[config.mk]
export PLATFORM = asap7
export DESIGN_NAME = calc_key_sequencer
export DESIGN_NICKNAME = d
export VERILOG_FILES = /design/src/rtl/calc_key_sequencer.sv
export SDC_FILE = /design/constraint.sdc
export NUM_CORES = 1
export LEC_CHECK = 0
export ABC_AREA = 1
export BUFFER_PORTS_ARGS = -buffer_cell BUFx2_ASAP7_75t_R
export CORE_UTILIZATION = 53
export CORNER = TC
export CTS_CLUSTER_SIZE = 20
export DETAILED_ROUTE_END_ITERATION = 8
export GPL_TIMING_DRIVEN = 0
export PLACE_DENSITY = 0.84
export SYNTH_ARGS = -nofsm -noshare
export SYNTH_HDL_FRONTEND = slang
export SYNTH_SLANG_ARGS = --single-unit
[constraint.sdc]
# times in ps, capacitances in fF
create_clock -name clk -period 330 [get_ports clk]
set_input_delay 16.5 -clock clk [delete_from_list [all_inputs] [get_ports clk]]
set_output_delay 16.5 -clock clk [all_outputs]
set_load 5 [all_outputs]
[src/rtl/calc_key_sequencer.sv]
// Key sequencer for the BCD calculator: builds operands/op for the ALU, captures its result.
// Optional build macro CALC_CHAIN_RESULT_EN: an operator key in DONE chains the result into reg1.
module calc_key_sequencer #(
   parameter int SETTLE_CYCLES = 2
) (
   input  logic        clk,
   input  logic        rst_n,
   input  logic        key_valid,
   input  logic [3:0]  key_code,
   output logic        key_ready,
   output logic [15:0] reg1,
   output logic [15:0] reg2,
   output logic        regop,
   input  logic [15:0] res_in,
   input  logic        ovf_in,
   input  logic        sign_in,
   output logic [15:0] disp,
   output logic        disp_sign,
   output logic        disp_err,
   output logic        result_valid,
   output logic [2:0]  dbg_state
);

   typedef enum logic [2:0] {
      ENTRY1 = 3'd0,
      ENTRY2 = 3'd1,
      EXEC   = 3'd2,
      DONE   = 3'd3,
      ERR    = 3'd4
   } state_t;

   state_t      state, nxt_state;
   logic [2:0]  cnt, nxt_cnt;
   logic [3:0]  settle, nxt_settle;
   logic [15:0] nxt_reg1, nxt_reg2, nxt_disp;
   logic        nxt_regop, nxt_disp_sign, nxt_disp_err, nxt_result_valid;

   // Handshake: a key is consumed on a rising edge only when key_valid && key_ready; otherwise it is lost.
   logic accept, is_digit, is_op, op_add;
   assign accept   = key_valid & key_ready;
   assign is_digit = (key_code <= 4'd9);
   assign is_op    = (key_code == 4'hA) || (key_code == 4'hB);
   assign op_add   = (key_code == 4'hA);
   assign dbg_state = state;

   always_comb begin
      nxt_state        = state;
      nxt_cnt          = cnt;
      nxt_settle       = settle;
      nxt_reg1         = reg1;
      nxt_reg2         = reg2;
      nxt_regop        = regop;
      nxt_disp         = disp;
      nxt_disp_sign    = disp_sign;
      nxt_disp_err     = disp_err;
      nxt_result_valid = 1'b0;

      if (accept && key_code == 4'hD) begin
         nxt_state     = ENTRY1;
         nxt_cnt       = 3'd0;
         nxt_reg1      = 16'h0;
         nxt_reg2      = 16'h0;
         nxt_regop     = 1'b1;
         nxt_disp_sign = 1'b0;
         nxt_disp_err  = 1'b0;
      end else begin
         case (state)
            ENTRY1: if (accept) begin
               if (is_digit && cnt != 3'd4) begin
                  nxt_reg1 = {reg1[11:0], key_code};
                  nxt_cnt  = cnt + 3'd1;
               end else if (is_op) begin
                  nxt_regop = op_add;
                  nxt_reg2  = 16'h0;
                  nxt_cnt   = 3'd0;
                  nxt_state = ENTRY2;
               end
            end
            ENTRY2: if (accept) begin
               if (is_digit && cnt != 3'd4) begin
                  nxt_reg2 = {reg2[11:0], key_code};
                  nxt_cnt  = cnt + 3'd1;
               end else if (is_op && cnt == 3'd0) begin
                  nxt_regop = op_add;
               end else if (key_code == 4'hC) begin
                  nxt_state  = EXEC;
                  nxt_settle = 4'(SETTLE_CYCLES - 1);
               end
            end
            EXEC: begin
               if (settle == 4'd0) begin
                  nxt_result_valid = 1'b1;
                  nxt_disp         = res_in;
                  nxt_disp_sign    = sign_in & ~regop;
                  if (regop && ovf_in) begin
                     nxt_state    = ERR;
                     nxt_disp     = 16'h0;
                     nxt_disp_err = 1'b1;
                  end else begin
                     nxt_state = DONE;
                  end
               end else begin
                  nxt_settle = settle - 4'd1;
               end
            end
            DONE: if (accept) begin
               if (is_digit) begin
                  nxt_reg1      = {12'h0, key_code};
                  nxt_reg2      = 16'h0;
                  nxt_disp_sign = 1'b0;
                  nxt_cnt       = 3'd1;
                  nxt_state     = ENTRY1;
               end
`ifdef CALC_CHAIN_RESULT_EN
               else if (is_op && !disp_sign) begin
                  nxt_reg1  = disp;
                  nxt_regop = op_add;
                  nxt_reg2  = 16'h0;
                  nxt_cnt   = 3'd0;
                  nxt_state = ENTRY2;
               end
`endif
            end
            default: ;
         endcase
      end

      // Entry states always show the operand being typed (reg1 until reg2 has a digit).
      if (nxt_state == ENTRY1) begin
         nxt_disp = nxt_reg1;
      end else if (nxt_state == ENTRY2) begin
         nxt_disp = (nxt_cnt != 3'd0) ? nxt_reg2 : nxt_reg1;
      end
   end

   always_ff @(posedge clk or negedge rst_n) begin
      if (!rst_n) begin
         state        <= ENTRY1;
         cnt          <= 3'd0;
         settle       <= 4'd0;
         reg1         <= 16'h0;
         reg2         <= 16'h0;
         regop        <= 1'b1;
         disp         <= 16'h0;
         disp_sign    <= 1'b0;
         disp_err     <= 1'b0;
         result_valid <= 1'b0;
         key_ready    <= 1'b1;
      end else begin
         state        <= nxt_state;
         cnt          <= nxt_cnt;
         settle       <= nxt_settle;
         reg1         <= nxt_reg1;
         reg2         <= nxt_reg2;
         regop        <= nxt_regop;
         disp         <= nxt_disp;
         disp_sign    <= nxt_disp_sign;
         disp_err     <= nxt_disp_err;
         result_valid <= nxt_result_valid;
         key_ready    <= (nxt_state != EXEC);
      end
   end

endmodule

* Word level (Yosys, flattened, before mapping)
Cells that the tools add are included.
** Storage, ports and cells
- Word-level logic and storage cells :: 136
- Flip-flop bits (word level) :: 63
- Output and inout port bits :: 56
** Cells by class
- Bitwise gates (word level) :: 4
- Magnitude comparators :: 1
- Reductions and logical operators :: 23
- Equality and inequality tests :: 25
- Add/sub/neg operators :: 2
- Multiplexer cells :: 70
** Operators by type and width (count)
- 16-bit 2-to-1 mux :: 20
- 3-bit 2-to-1 mux :: 20
- 16-bit one-hot mux with 3 select lines :: 1
- 16-bit one-hot mux with 2 select lines :: 1
- 3-bit inequality test, second input constant :: 10
- 4-bit 2-to-1 mux :: 5
- 1-bit 2-to-1 mux :: 18
- 4-bit equality test, second input constant :: 4
- 3-bit nonzero test :: 5
- 7-bit AND reduction :: 2
- 3-bit one-hot mux with 4 select lines :: 1
- 2-bit inequality test, second input constant :: 5
- 3-bit logical NOT :: 3
- 3-bit one-hot mux with 3 select lines :: 1
- 4-bit one-hot mux with 2 select lines :: 1
- 2-bit nonzero test :: 4
- 3-bit by 1-bit equality test with 1-bit output, second input constant :: 2
- 3-bit by 2-bit equality test with 1-bit output, second input constant :: 2
- 3-bit AND reduction :: 2
- 4-bit <= comparator, second input constant :: 1
- 1-bit logical AND :: 4
- 4-bit logical NOT :: 1
- 1-bit one-hot mux with 2 select lines :: 2
- 4-bit AND reduction :: 1
- other kinds (7) :: 9

* Longest topological paths before layout
Gate-level depths: netlist (run 1).
- Depth in word-level cells :: 11
- Mapped depth :: 14
- Gate-level depth less buffers :: 12

* Worst setup path before layout (run 1)
Ideal clock, no wire load.
- Path kind :: register -> register
- Start point :: register state[1], in the netlist dbg_state[1]
- End point :: register disp[0]
- Required time :: 306.0 ps
- Setup time :: 24.0 ps
- Slack :: -45.1 ps
- Stages on the path, launching flop included :: 12
- Arrival :: 351.0 ps
- Path through :: DFFASRHQNx1 INVx3 AND3x4 INVx2 NOR2x1 AOI21x1 NAND2x1 OAI21x1 NAND2x2 BUFx2 OAI21x1 OAI21x1
** Between the ends
- Word-level cells in the longest chain between the ends :: 9
- Elaborated cells between the ends (all ways) :: 32
- Those cells by class :: eq/ne (5); mux (21); reduce/logical (6)
** RTL lines
- start: declaration :: RTL line 32 : state_t state, nxt_state;
- start signal: assignment :: RTL line 150 : state <= nxt_state;
- 3-bit 2-to-1 mux :: RTL line 85 : end else if (key_code == 4'hC) begin
- 3-bit 2-to-1 mux :: RTL line 83 : end else if (is_op && cnt == 3'd0) begin
- 3-bit 2-to-1 mux :: RTL line 80 : if (is_digit && cnt != 3'd4) begin
- 3-bit 2-to-1 mux :: RTL line 79 : ENTRY2: if (accept) begin
- 3-bit one-hot mux with 4 select lines :: RTL line 67 : case (state)
- 3-bit 2-to-1 mux :: RTL line 58 : if (accept && key_code == 4'hD) begin
- 3-bit by 1-bit equality test with 1-bit output or 3-bit logical NOT (tied branches) :: RTL line 131, 129
- 3-bit by 1-bit inequality test with 1-bit output (no source line) (tied with other cells)
- 3-bit AND reduction (no source line) or 16-bit 2-to-1 mux (tied branches)
- end signal: assignment :: RTL line 156 : disp <= nxt_disp;
- end: declaration :: RTL line 17 : output logic [15:0] disp,
Several ways; a longest one is shown, not always the timed one.
A chain may end at the register's enable or synchronous reset.

* Worst setup path after layout (run 1)
- Start point :: register cnt[1]
- End point :: register disp[9]
** Between the ends
- Word-level cells in the longest chain between the ends :: 10
- Elaborated cells between the ends (all ways) :: 41
- Those cells by class :: add/sub (1); eq/ne (3); mux (29); reduce/logical (8)
** RTL lines
- start: declaration :: RTL line 33 : logic [2:0] cnt, nxt_cnt;
- start signal: assignment :: RTL line 151 : cnt <= nxt_cnt;
- 3-bit logical NOT or 3-bit inequality test (tied branches) :: RTL line 83, 69, 80
- 1-bit logical AND, on equally long branches :: RTL line 83, 69, 80
- 3-bit 2-to-1 mux, on equally long branches :: RTL line 83, 69, 80
- 3-bit 2-to-1 mux, on equally long branches :: RTL line 80, 68, 79
- 3-bit 2-to-1 mux or 3-bit one-hot mux with 3 select lines (tied branches) :: RTL line 79, 67
- 3-bit one-hot mux with 4 select lines or 3-bit 2-to-1 mux (tied branches) :: RTL line 67, 58
- 3-bit 2-to-1 mux or 3-bit nonzero test (tied branches) :: RTL line 58, 132
- 3-bit by 1-bit equality test with 1-bit output (tied with other cells) :: RTL line 131 : end else if (nxt_state == ENTRY2) begin
- 3-bit by 1-bit inequality test with 1-bit output (no source line) (tied with other cells)
- 3-bit AND reduction (no source line) or 16-bit 2-to-1 mux (tied branches)
Several ways; a longest one is shown, not always the timed one.

==> results.py, run 1 <==
metrics = {
    "outcome": {
        "status": "finished, violations left",
        "violations": "negative setup slack",
    },
    "cells_and_area": {
        "layout-drive-gt1-share": 0.343,
        "fin_area_um2": 92.7,
        "fill_cells": 574,
        "syn_to_final_growth_pct": 29.8,
        "diodes": 0,
        "final_cell_mix": "INVx1, OAI21x1, BUFx2, DFFASRHQNx1, TIEHIx1",
        "finalNetCount": 809,
        "multiInputGateArea_um2": 40.0,
        "layout_commonest_cell": "INVx1",
        "seq_area_um2": 23.9,
    },
    "clocking": {
        "ctsLongestPathBuffers": 2,
        "insertion_delay_ps": 65,
        "cts_buffers": 9,
        "cts.sinks": 63,
        "htree_num_levels": 3,
        "cts.clk_slew.worst_paths_ps": 21,
        "root_buffer": "BUFx4",
        "cts_tree": "done",
    },
    "route": {
        "ant_nets": 0,
        "drtIter0Drc": 84,
        "wirelength_mm": 1.71,
        "drc_errors": 0,
        "wire_per_inst_um": 1.95,
        "via_count": 5756,
        "via_per_inst": 6.59,
        "drtPass1Iterations": 4,
    },
    "timing": {
        "layout_worst_path_cycle_share": 1.08,
        "tightestPinTransition_ps": 287,
        "fin_crit_ps": 357,
        "hold_viol": 0,
        "fmax_mhz": 2800,
        "slew_headroom": 0.104,
        "setup_slack_ps": -26.8,
        "finalClockSkew_ps": 3.86,
        "final-setup-viol-count": 21,
        "hold_slack_ps": 2.99,
        "slew_viol_final": 0,
        "rsz0062_at_grt": "true",
        "tns_ps": -478,
    },
    "place": {
        "dpl_cell_area_um2": 83.1,
        "finalWeightedCongestion": 0.572,
        "hpwl_mm": 1.20,
        "io_buffers": 80,
    },
    "pwr": {
        "power_uw": 2360,
        "p_leak_uw": 0.0791,
        "powerDensity_nw_per_um2": 25500,
        "ir_drop_mv": 7.41,
    },
    "floorplan": {
        "ios": 81,
        "dieHeight_um": 13.6,
        "core_um2": 131,
        "die_x_um": 13.6,
        "fp-row-count": 42,
        "dieArea_um2": 185,
        "initial_core_util": 0.545,
    },
    "synth": {
        "synth-seq-cells": 63,
        "yosysWarnings": 1,
        "synthCells": 571,
        "yosysUniqueCellTypes": 34,
        "avgSynthCellArea_um2": 0.125,
        "netlist_area_um2": 71.5,
        "yosysSeqAreaShare": 0.334,
    },
    "critical_path": {
        "required_ps": 378,
        "start_kind": "flop",
        "setup.worst_path.class": "reg2reg",
        "crit_path_max_fanout": 6,
        "worst_ep_arrival_time_ps": 405,
        "worst_setup_path_end_kind": "flop",
        "worst_r2r_path_depth": 12,
    },
    "grt": {
        "use_m2": 0.259,
        "grt_max_degree": 64,
        "top_usage_layer": "M2",
        "m3_usage": 0.240,
        "gr-total-overflow": 0,
        "use_m4": 0.0337,
        "grt_use_total": 0.117,
        "grt_pass1_vias": 5522,
        "grt_first_pass_wirelength_mm": 2.69,
    },
    "job": {
        "max-cap-violations": 0,
    },
    "worst_hold_path": {
        "whs_path_depth": 4,
        "worstHoldPathType": "in2reg",
    },
}
[metrics by stage]
stage,worst slack [ps],util,cells
2_1_floorplan,-39.8,-,633
3_3_place_gp,-66.4,0.634,797
3_5_place_dp,-70.3,0.634,797
4_1_cts,-18.4,0.692,859
5_1_grt,-33.9,0.708,873
6_report,-26.8,0.708,873
[worst max-delay path, stage by stage (launching register included)]
cell and delay [ps]:
DFFASRHQNx1 81, NAND2x2 27, OAI21x1 18, NAND2x1 22, NOR2x1 19, AOI21x1 23
NAND2x1 18, AOI21x1 28, NAND2x2 26, BUFx6f 29, NAND2x1 16, AOI21x1 13
OAI21x1 14
[path summary, 6_finish.rpt]
check,startpoint,to,slack (ps)
max in group asynchronous,rst_n,regop$_DFFE_PN1P_,205
min,key_code[3],reg2[3]$_DFF_PN0_,3
min in group asynchronous,rst_n,disp[9]$_DFFE_PN0P_,9
min reg2reg,settle[3]$_DFFE_PN0P_,settle[3]$_DFFE_PN0P_,63
max,cnt[1]$_DFF_PN0_,disp[9]$_DFFE_PN0P_,-27
max reg2reg,cnt[1]$_DFF_PN0_,disp[9]$_DFFE_PN0P_,-27
[synth_stat cells, drive strengths merged]
| library cell | count | share of area |
|---|---|---|
| OAI21 | 97 | 0.16 |
| NAND3 | 21 | 0.049 |
| INV | 121 | 0.078 |
| NOR3 | 1 | 0.0022 |
| NOR2 | 48 | 0.064 |
| OR2 | 1 | 0.0012 |
| OA21 | 7 | 0.010 |
| TIEHI | 1 | 0.00061 |
| AND4 | 2 | 0.0029 |
| OA211 | 1 | 0.0016 |
| AND2 | 21 | 0.026 |
| BUF | 31 | 0.045 |
| AND3 | 27 | 0.036 |
| OAI22 | 1 | 0.0020 |
| AO32 | 1 | 0.0016 |
| NAND2 | 54 | 0.072 |
| OR3 | 2 | 0.0024 |
| AO21 | 9 | 0.011 |
| AOI21 | 62 | 0.10 |
| DFFASRHQN | 63 | 0.33 |
[cell families (layout without fill, tap and decap cells)]
kind of cell	after synthesis	in the layout	synth area share
AOI/OAI and AO/OA	178	178	0.286
and+or+nand+nor	177	177	0.256
other	1	63	0.000612
DFF	63	63	0.334
buffers and inverters	152	308	0.123
[repair_timing]
item | CTS | global route
pin swaps | 24 | 25
setup buffers | 38 | 11
gates cloned | 7 | 1
endpoints found under the setup margin | 42 | 22
endpoints found under the hold margin | 1 | 2
hold buffers | 1 | 2
resized for setup | 36 | 21
[power breakdown]
part	leakage (µW)	total (µW)	switching (µW)	internal [µW]
clock network	0.00200	167	84.2	82.9
registers	0.00998	393	64.9	328
logic	0.0671	1800	1090	716
total	0.0791	2360	1240	1130
[sequential cells by signal, summed over array words and instances, names as in the netlist]
name and count:
reg1 16, disp_sign 1, settle 4, disp_err 1, regop 1, disp 16
cnt 3, result_valid 1, key_ready 1, reg2 16, dbg_state 3
[per-layer routing]
metal | up-vias | wire length [µm]
M5 | 2 | 68
M7 | - | 0
M6 | 0 | 1
M3 | 426 | 870
M2 | 3099 | 561
M1 | 2161 | -
M4 | 68 | 202
[layout make-up]
cell class                      instances  area share
Tap cell                               84      0.0264
Sequential cell                        63       0.258
Clock inverter                          2     0.00173
Tie cell                               63      0.0297
Inverter                              121      0.0616
Timing Repair Buffer                  140       0.133
Buffer                                 31      0.0431
Clock buffer                           14      0.0163
Multi-Input combinational cell        355       0.431
No activity file was read; power rests on OpenSTA's default activity.
==> run 2: changes to the inputs <==
Settings changed: CORE_ASPECT_RATIO from default to 0.5, CORE_UTILIZATION 53 to 48, PLACE_DENSITY 0.84 to 0.78.
==> run 2 against run 1 <==
Effect of this change:
- the run still ends with negative setup slack unresolved
- final cell count is 1.8% lower
- flip-flop and latch count stayed put
- via count is 0.94% lower
- register-to-register slack better by 2 ps
==> results.py, run 2 (synthesis results as in run 1) <==
metrics = {
    "critical_path": {
        "setup.worst_path.class": "reg2reg",
        "worst-r2r-setup-slack_ps": -25,
        "reg2reg_to": "disp[12]$_DFFE_PN0P_",
        "start_kind": "flop",
        "crit_path_max_fanout": 8,
        "required_ps": 375,
        "worst_r2r_path_depth": 14,
        "worst_ep_arrival_time_ps": 400,
        "startpoint": "dbg_state[2]$_DFF_PN0_",
        "critPathCapture": "disp[12]$_DFFE_PN0P_",
        "worst_setup_path_end_kind": "flop",
        "r2r-start": "dbg_state[2]$_DFF_PN0_",
    },
    "timing": {
        "slew_viol_final": 0,
        "hold_viol": 0,
        "layout_worst_path_cycle_share": 1.08,
        "finalClockSkew_ps": 3.46,
        "rsz0062_at_grt": "true",
        "tightestPinTransition_ps": 73.5,
        "final-setup-viol-count": 19,
        "slew_headroom": 0.770,
        "setup_slack_ps": -25.0,
        "fmax_mhz": 2820,
        "fin_crit_ps": 355,
    },
    "cells_and_area": {
        "fill_cells": 759,
        "syn_to_final_growth_pct": 30.8,
        "layout-drive-gt1-share": 0.351,
        "final_cell_mix": "INVx1, OAI21x1, BUFx2, DFFASRHQNx1, TIEHIx1",
        "diodes": 0,
        "finalNetCount": 815,
        "largest_registers": "disp (16), reg1 (16), reg2 (16)",
        "finish.utilization": 0.648,
        "layout_commonest_cell": "INVx1",
        "fin_area_um2": 93.5,
    },
    "pwr": {
        "ir_drop_mv": 7.52,
        "powerDensity_nw_per_um2": 25900,
        "p_leak_uw": 0.0807,
    },
    "route": {
        "wirelength_mm": 1.67,
        "m3_length_um": 793,
        "drc_errors": 0,
        "via_per_inst": 6.65,
        "via_count": 5702,
        "dr_wl_m4_um": 166,
        "wl_m2_um": 640,
        "drtIter0Drc": 80,
        "ant_nets": 0,
        "wire_per_inst_um": 1.94,
        "drtPass1Iterations": 4,
    },
    "clocking": {
        "cts.clk_slew.worst_paths_ps": 23,
        "cts.sinks": 63,
        "ctsLongestPathBuffers": 2,
        "insertion_delay_ps": 63,
        "htree_num_levels": 3,
        "root_buffer": "BUFx4",
        "cts_buffers": 9,
        "cts_tree": "done",
    },
    "grt": {
        "use_m4": 0.0263,
        "top_usage_layer": "M2",
        "use_m2": 0.226,
        "grt_use_total": 0.0954,
        "gr-total-overflow": 0,
        "grt_first_pass_wirelength_mm": 2.47,
        "grt_max_degree": 64,
        "m3_usage": 0.184,
        "grt_pass1_vias": 5045,
    },
    "floorplan": {
        "core_um2": 144,
        "dieHeight_um": 10.6,
        "die_x_um": 19.3,
        "initial_core_util": 0.496,
        "fp-row-count": 31,
        "dieArea_um2": 205,
        "ios": 81,
    },
    "place": {
        "io_buffers": 80,
        "dpl_cell_area_um2": 82.5,
        "hpwl_mm": 1.20,
        "finalWeightedCongestion": 0.577,
    },
    "job": {
        "max-cap-violations": 0,
    },
    "outcome": {
        "violations": "negative setup slack",
        "status": "finished, violations left",
    },
    "worst_hold_path": {
        "worstHoldPathType": "in2reg",
    },
}
run 2: cell count changes in the layout (fill, tap and decap cells not counted), moves of 2 or more:
cell / previous run / this run
NAND2x2: 22 / 24
BUFx4f: 4 / 1
NAND2x1: 32 / 30
BUFx3: 42 / 45
INVx3: 3 / 1
NAND3x2: 2 / 4
BUFx16f: 0 / 2
NAND3x1: 19 / 17
INVx4: 3 / 5
run 2: metrics by stage:
step	power, µW	instances	setup WS, ps	setup TNS, ps	hold slack [ps]
global route	2510	857	-35.8	-621	1.87
floorplan	1680	633	-39.8	-681	-10.2
global placement	1890	775	-65.1	-1490	59.3
CTS	2180	815	-28.5	-494	0.722
detailed placement	1900	775	-69.1	-1606	59.4
finish	2420	857	-25.0	-394	1.30
run 2: report_power, final:
part | switching (µW) | internal, µW
Sequential | 65.5 | 327
Clock | 89.3 | 98.5
Combinational | 1100 | 746
run 2: worst max-delay path, cell delays in order (launching register included):
cell         delay (ps)
DFFASRHQNx1          62
BUFx12               33
NAND2x2              19
NOR2x2               18
INVx2                 9
AO21x2               21
INVx2                 9
AOI21x1              16
NAND2x1              16
AOI21x1              28
NAND2x2              28
BUFx6f               31
NAND2x2              14
AOI21x1              11
OAI21x1              14
run 2: repair_timing:
| action | 4_1_cts | 5_1_grt |
|---|---|---|
| resized for setup | 13 | 44 |
| setup endpoints to repair | 43 | 41 |
| endpoints found under the hold margin | 1 | 16 |
| cloned | 2 | 5 |
| setup buffers | 21 | 31 |
| pin swaps | 10 | 15 |
| hold buffers | 1 | 4 |
run 2: layout make-up:
cell class | count | area (µm²) | area share
buffer | 31 | 4.01 | 0.0429
clock buffer | 13 | 1.68 | 0.0179
clock inverter | 3 | 0.262 | 0.00281
timing repair buffer | 146 | 13.2 | 0.141
inverter | 121 | 5.69 | 0.0608
multi-input combinational | 355 | 40.2 | 0.430
tie | 63 | 2.76 | 0.0295
tap | 62 | 1.81 | 0.0193
sequential | 63 | 23.9 | 0.255
run 2: how the worst min path moves through the flow:
stage,startpoint,endpoint,slack (ps),cells after the start
4_1_cts,key_code[0],reg2[0]$_DFF_PN0_,0.7,4
5_1_grt,res_in[13],disp[13]$_DFFE_PN0P_,2,6
3_5_place_dp,sign_in,disp_sign$_DFFE_PN0P_,59,3
6_report,key_code[0],reg2[0]$_DFF_PN0_,1,4
3_3_place_gp,sign_in,disp_sign$_DFFE_PN0P_,59,3
2_1_floorplan,rst_n,key_ready$_DFF_PN1_,-10,0
run 2: per-layer routing:
layer | part of all wire | up-vias
M1 | - | 2172
M6 | 0.00060 | 0
M4 | 0.10 | 64
M3 | 0.48 | 371
M5 | 0.038 | 2
M7 | 0 | -
M2 | 0.38 | 3093
==> run 3: changes to the inputs <==
Settings changed: SKIP_CTS_REPAIR_TIMING from default to 1.
==> run 3 against run 2 <==
Effect of this change:
- the run still ends with negative setup slack unresolved
- hold slack improved by 1.0 ps
- critical endpoint is now disp[9]$_DFFE_PN0P_
- final cell count increased by 0.93%
- sequential power hardly changed
- final area up 0.12%
- clock-buffer cell count stayed put
- critical path depth is 2 lower
- utilization is 0.081 points higher
- clock skew up 0.27 ps
- flip-flop and latch count stayed put
- sequential share of layout area about the same
==> results.py, run 3 (synthesis results as in run 1) <==
metrics = {
    "outcome": {
        "status": "finished, violations left",
        "violations": "negative setup slack",
    },
    "pwr": {
        "power_uw": 2390,
        "p_leak_uw": 0.0813,
        "powerDensity_nw_per_um2": 25500,
        "ir_drop_mv": 7.46,
    },
    "critical_path": {
        "setup.worst_path.class": "reg2reg",
        "cp.buffers_inverters": 4,
        "worst_ep_arrival_time_ps": 401,
        "max_stage_delay_ps": 73,
        "r2r-start": "key_ready$_DFF_PN1_",
        "cp_cell_sequence": "NOR2x2, NAND2x2, BUFx3, INVx1, AND4x1, OAI21x1, AND2x2, BUFx6f, BUFx12f, NAND3x1, AOI21x1, OAI21x1",
        "slowest_stage": "DFFASRHQNx1",
        "start_kind": "flop",
        "crit_path_max_fanout": 10,
        "reg2reg_to": "disp[9]$_DFFE_PN0P_",
        "required_ps": 375,
        "worst_setup_path_end_kind": "flop",
        "crit_family": "simple AND/OR/NAND/NOR gates",
        "worst-r2r-setup-slack_ps": -26,
        "worst_r2r_path_depth": 12,
        "critPathMostFrequentCell": "OAI21x1",
    },
    "route": {
        "via_count": 5616,
        "drc_errors": 0,
        "wl_m2_um": 623,
        "drtIter0Drc": 43,
        "ant_nets": 0,
        "m3_length_um": 787,
        "top_layer_used": "M5",
        "dr_wl_m4_um": 159,
        "drtPass1Iterations": 4,
        "via_per_inst": 6.49,
        "wirelength_mm": 1.63,
        "wire_per_inst_um": 1.89,
    },
    "cells_and_area": {
        "layout-drive-gt1-share": 0.349,
        "diodes": 0,
        "finalNetCount": 823,
        "largest_registers": "disp (16), reg1 (16), reg2 (16)",
        "final_cell_mix": "INVx1, OAI21x1, BUFx2, DFFASRHQNx1, TIEHIx1",
        "layout_commonest_cell": "INVx1",
        "syn_to_final_growth_pct": 31.0,
    },
    "timing": {
        "setup_slack_ps": -25.8,
        "fin_crit_ps": 356,
        "final-setup-viol-count": 21,
        "slew_viol_final": 0,
        "rsz0062_at_grt": "true",
        "tns_ps": -402,
        "tightestPinTransition_ps": 73.7,
        "fmax_mhz": 2810,
        "finalClockSkew_ps": 3.73,
        "slew_headroom": 0.770,
        "layout_worst_path_cycle_share": 1.08,
        "hold_viol": 0,
    },
    "place": {
        "finalWeightedCongestion": 0.577,
        "dp_slack_ps": -69.1,
        "hpwl_mm": 1.20,
        "io_buffers": 80,
    },
    "clocking": {
        "cts_tree": "done",
        "cts_buffers": 9,
        "insertion_delay_ps": 63,
        "ctsLongestPathBuffers": 2,
        "cts.sinks": 63,
        "cts.clk_slew.worst_paths_ps": 22,
        "htree_num_levels": 3,
        "root_buffer": "BUFx4",
    },
    "floorplan": {
        "initial_core_util": 0.496,
        "fp-row-count": 31,
        "die_x_um": 19.3,
        "dieArea_um2": 205,
        "core_um2": 144,
        "dieHeight_um": 10.6,
        "ios": 81,
    },
    "grt": {
        "grt_first_pass_wirelength_mm": 2.39,
        "gr-total-overflow": 0,
        "grt_use_total": 0.0924,
        "grt_pass1_vias": 4937,
        "grt_max_degree": 64,
    },
    "worst_hold_path": {
        "worstHoldPathType": "in2reg",
        "whs_path_depth": 4,
        "worst_hold_path.endpoint": "reg2[0]$_DFF_PN0_",
        "hp-start": "key_code[0]",
    },
    "job": {
        "max-cap-violations": 0,
    },
}
==> run 3: cell types whose count changed in the layout (fill, tap and decap cells not counted), moves of 2 or more <==
| cell | before | now |
|---|---|---|
| BUFx3 | 45 | 56 |
| NAND3x2 | 4 | 2 |
| BUFx6f | 30 | 24 |
| NAND2x1 | 30 | 38 |
| NAND2x2 | 24 | 16 |
| NAND3x1 | 17 | 19 |
==> run 3: layout make-up <==
class | count | area [µm²]
fillers | 756 | 50.6
repair buffers | 154 | 13.6
flip-flops and latches | 63 | 23.9
inverters | 121 | 5.73
multi-input cells | 355 | 39.7
well taps | 62 | 1.81
clock buffers | 13 | 1.68
tie cells | 63 | 2.76
clock inverters | 3 | 0.262
plain buffers | 31 | 4.14
==> run 3: worst max path at each step <==
stage / from / to / slack, ps / cells after the start
3_3_place_gp: dbg_state[1]$_DFF_PN0_ / disp[10]$_DFFE_PN0P_ / -65 / 13
2_1_floorplan: dbg_state[1]$_DFF_PN0_ / disp[11]$_DFFE_PN0P_ / -40 / 12
5_1_grt: dbg_state[2]$_DFF_PN0_ / disp[12]$_DFFE_PN0P_ / -35 / 12
6_report: key_ready$_DFF_PN1_ / disp[9]$_DFFE_PN0P_ / -26 / 12
3_5_place_dp: dbg_state[1]$_DFF_PN0_ / disp[12]$_DFFE_PN0P_ / -69 / 13
4_1_cts: dbg_state[1]$_DFF_PN0_ / disp[14]$_DFFE_PN0P_ / -69 / 13
==> run 3: power by group <==
group	total [µW]	switching [µW]	internal, µW	leakage (µW)
Clock	187	89.0	98.5	0.00247
Combinational	1800	1070	737	0.0689
Sequential	394	66.9	328	0.00998
Total	2390	1220	1160	0.0813
==> run 3: tightest hold or removal path, stage by stage <==
cell     delay (ps)
BUFx2            20
AND3x1           19
OAI21x1          16
INVx1             9
==> run 3: metal layers <==
layer	GRT usage	vias to the layer above
M1	-	2189
M2	0.217	3035
M3	0.179	325
M4	0.0259	67
M5	0.0291	0
M6	0	0
M7	0	-
==> run 3: stage by stage <==
stage	util	hold slack (ps)	instance area (µm²)	instances
3_5_place_dp	0.572	59.4	82.5	775
3_3_place_gp	0.572	59.3	82.5	775
6_report	0.649	2.30	93.6	865
2_1_floorplan	-	-10.2	74.8	633
5_1_grt	0.649	2.46	93.6	865
4_1_cts	0.585	-11.2	84.4	791
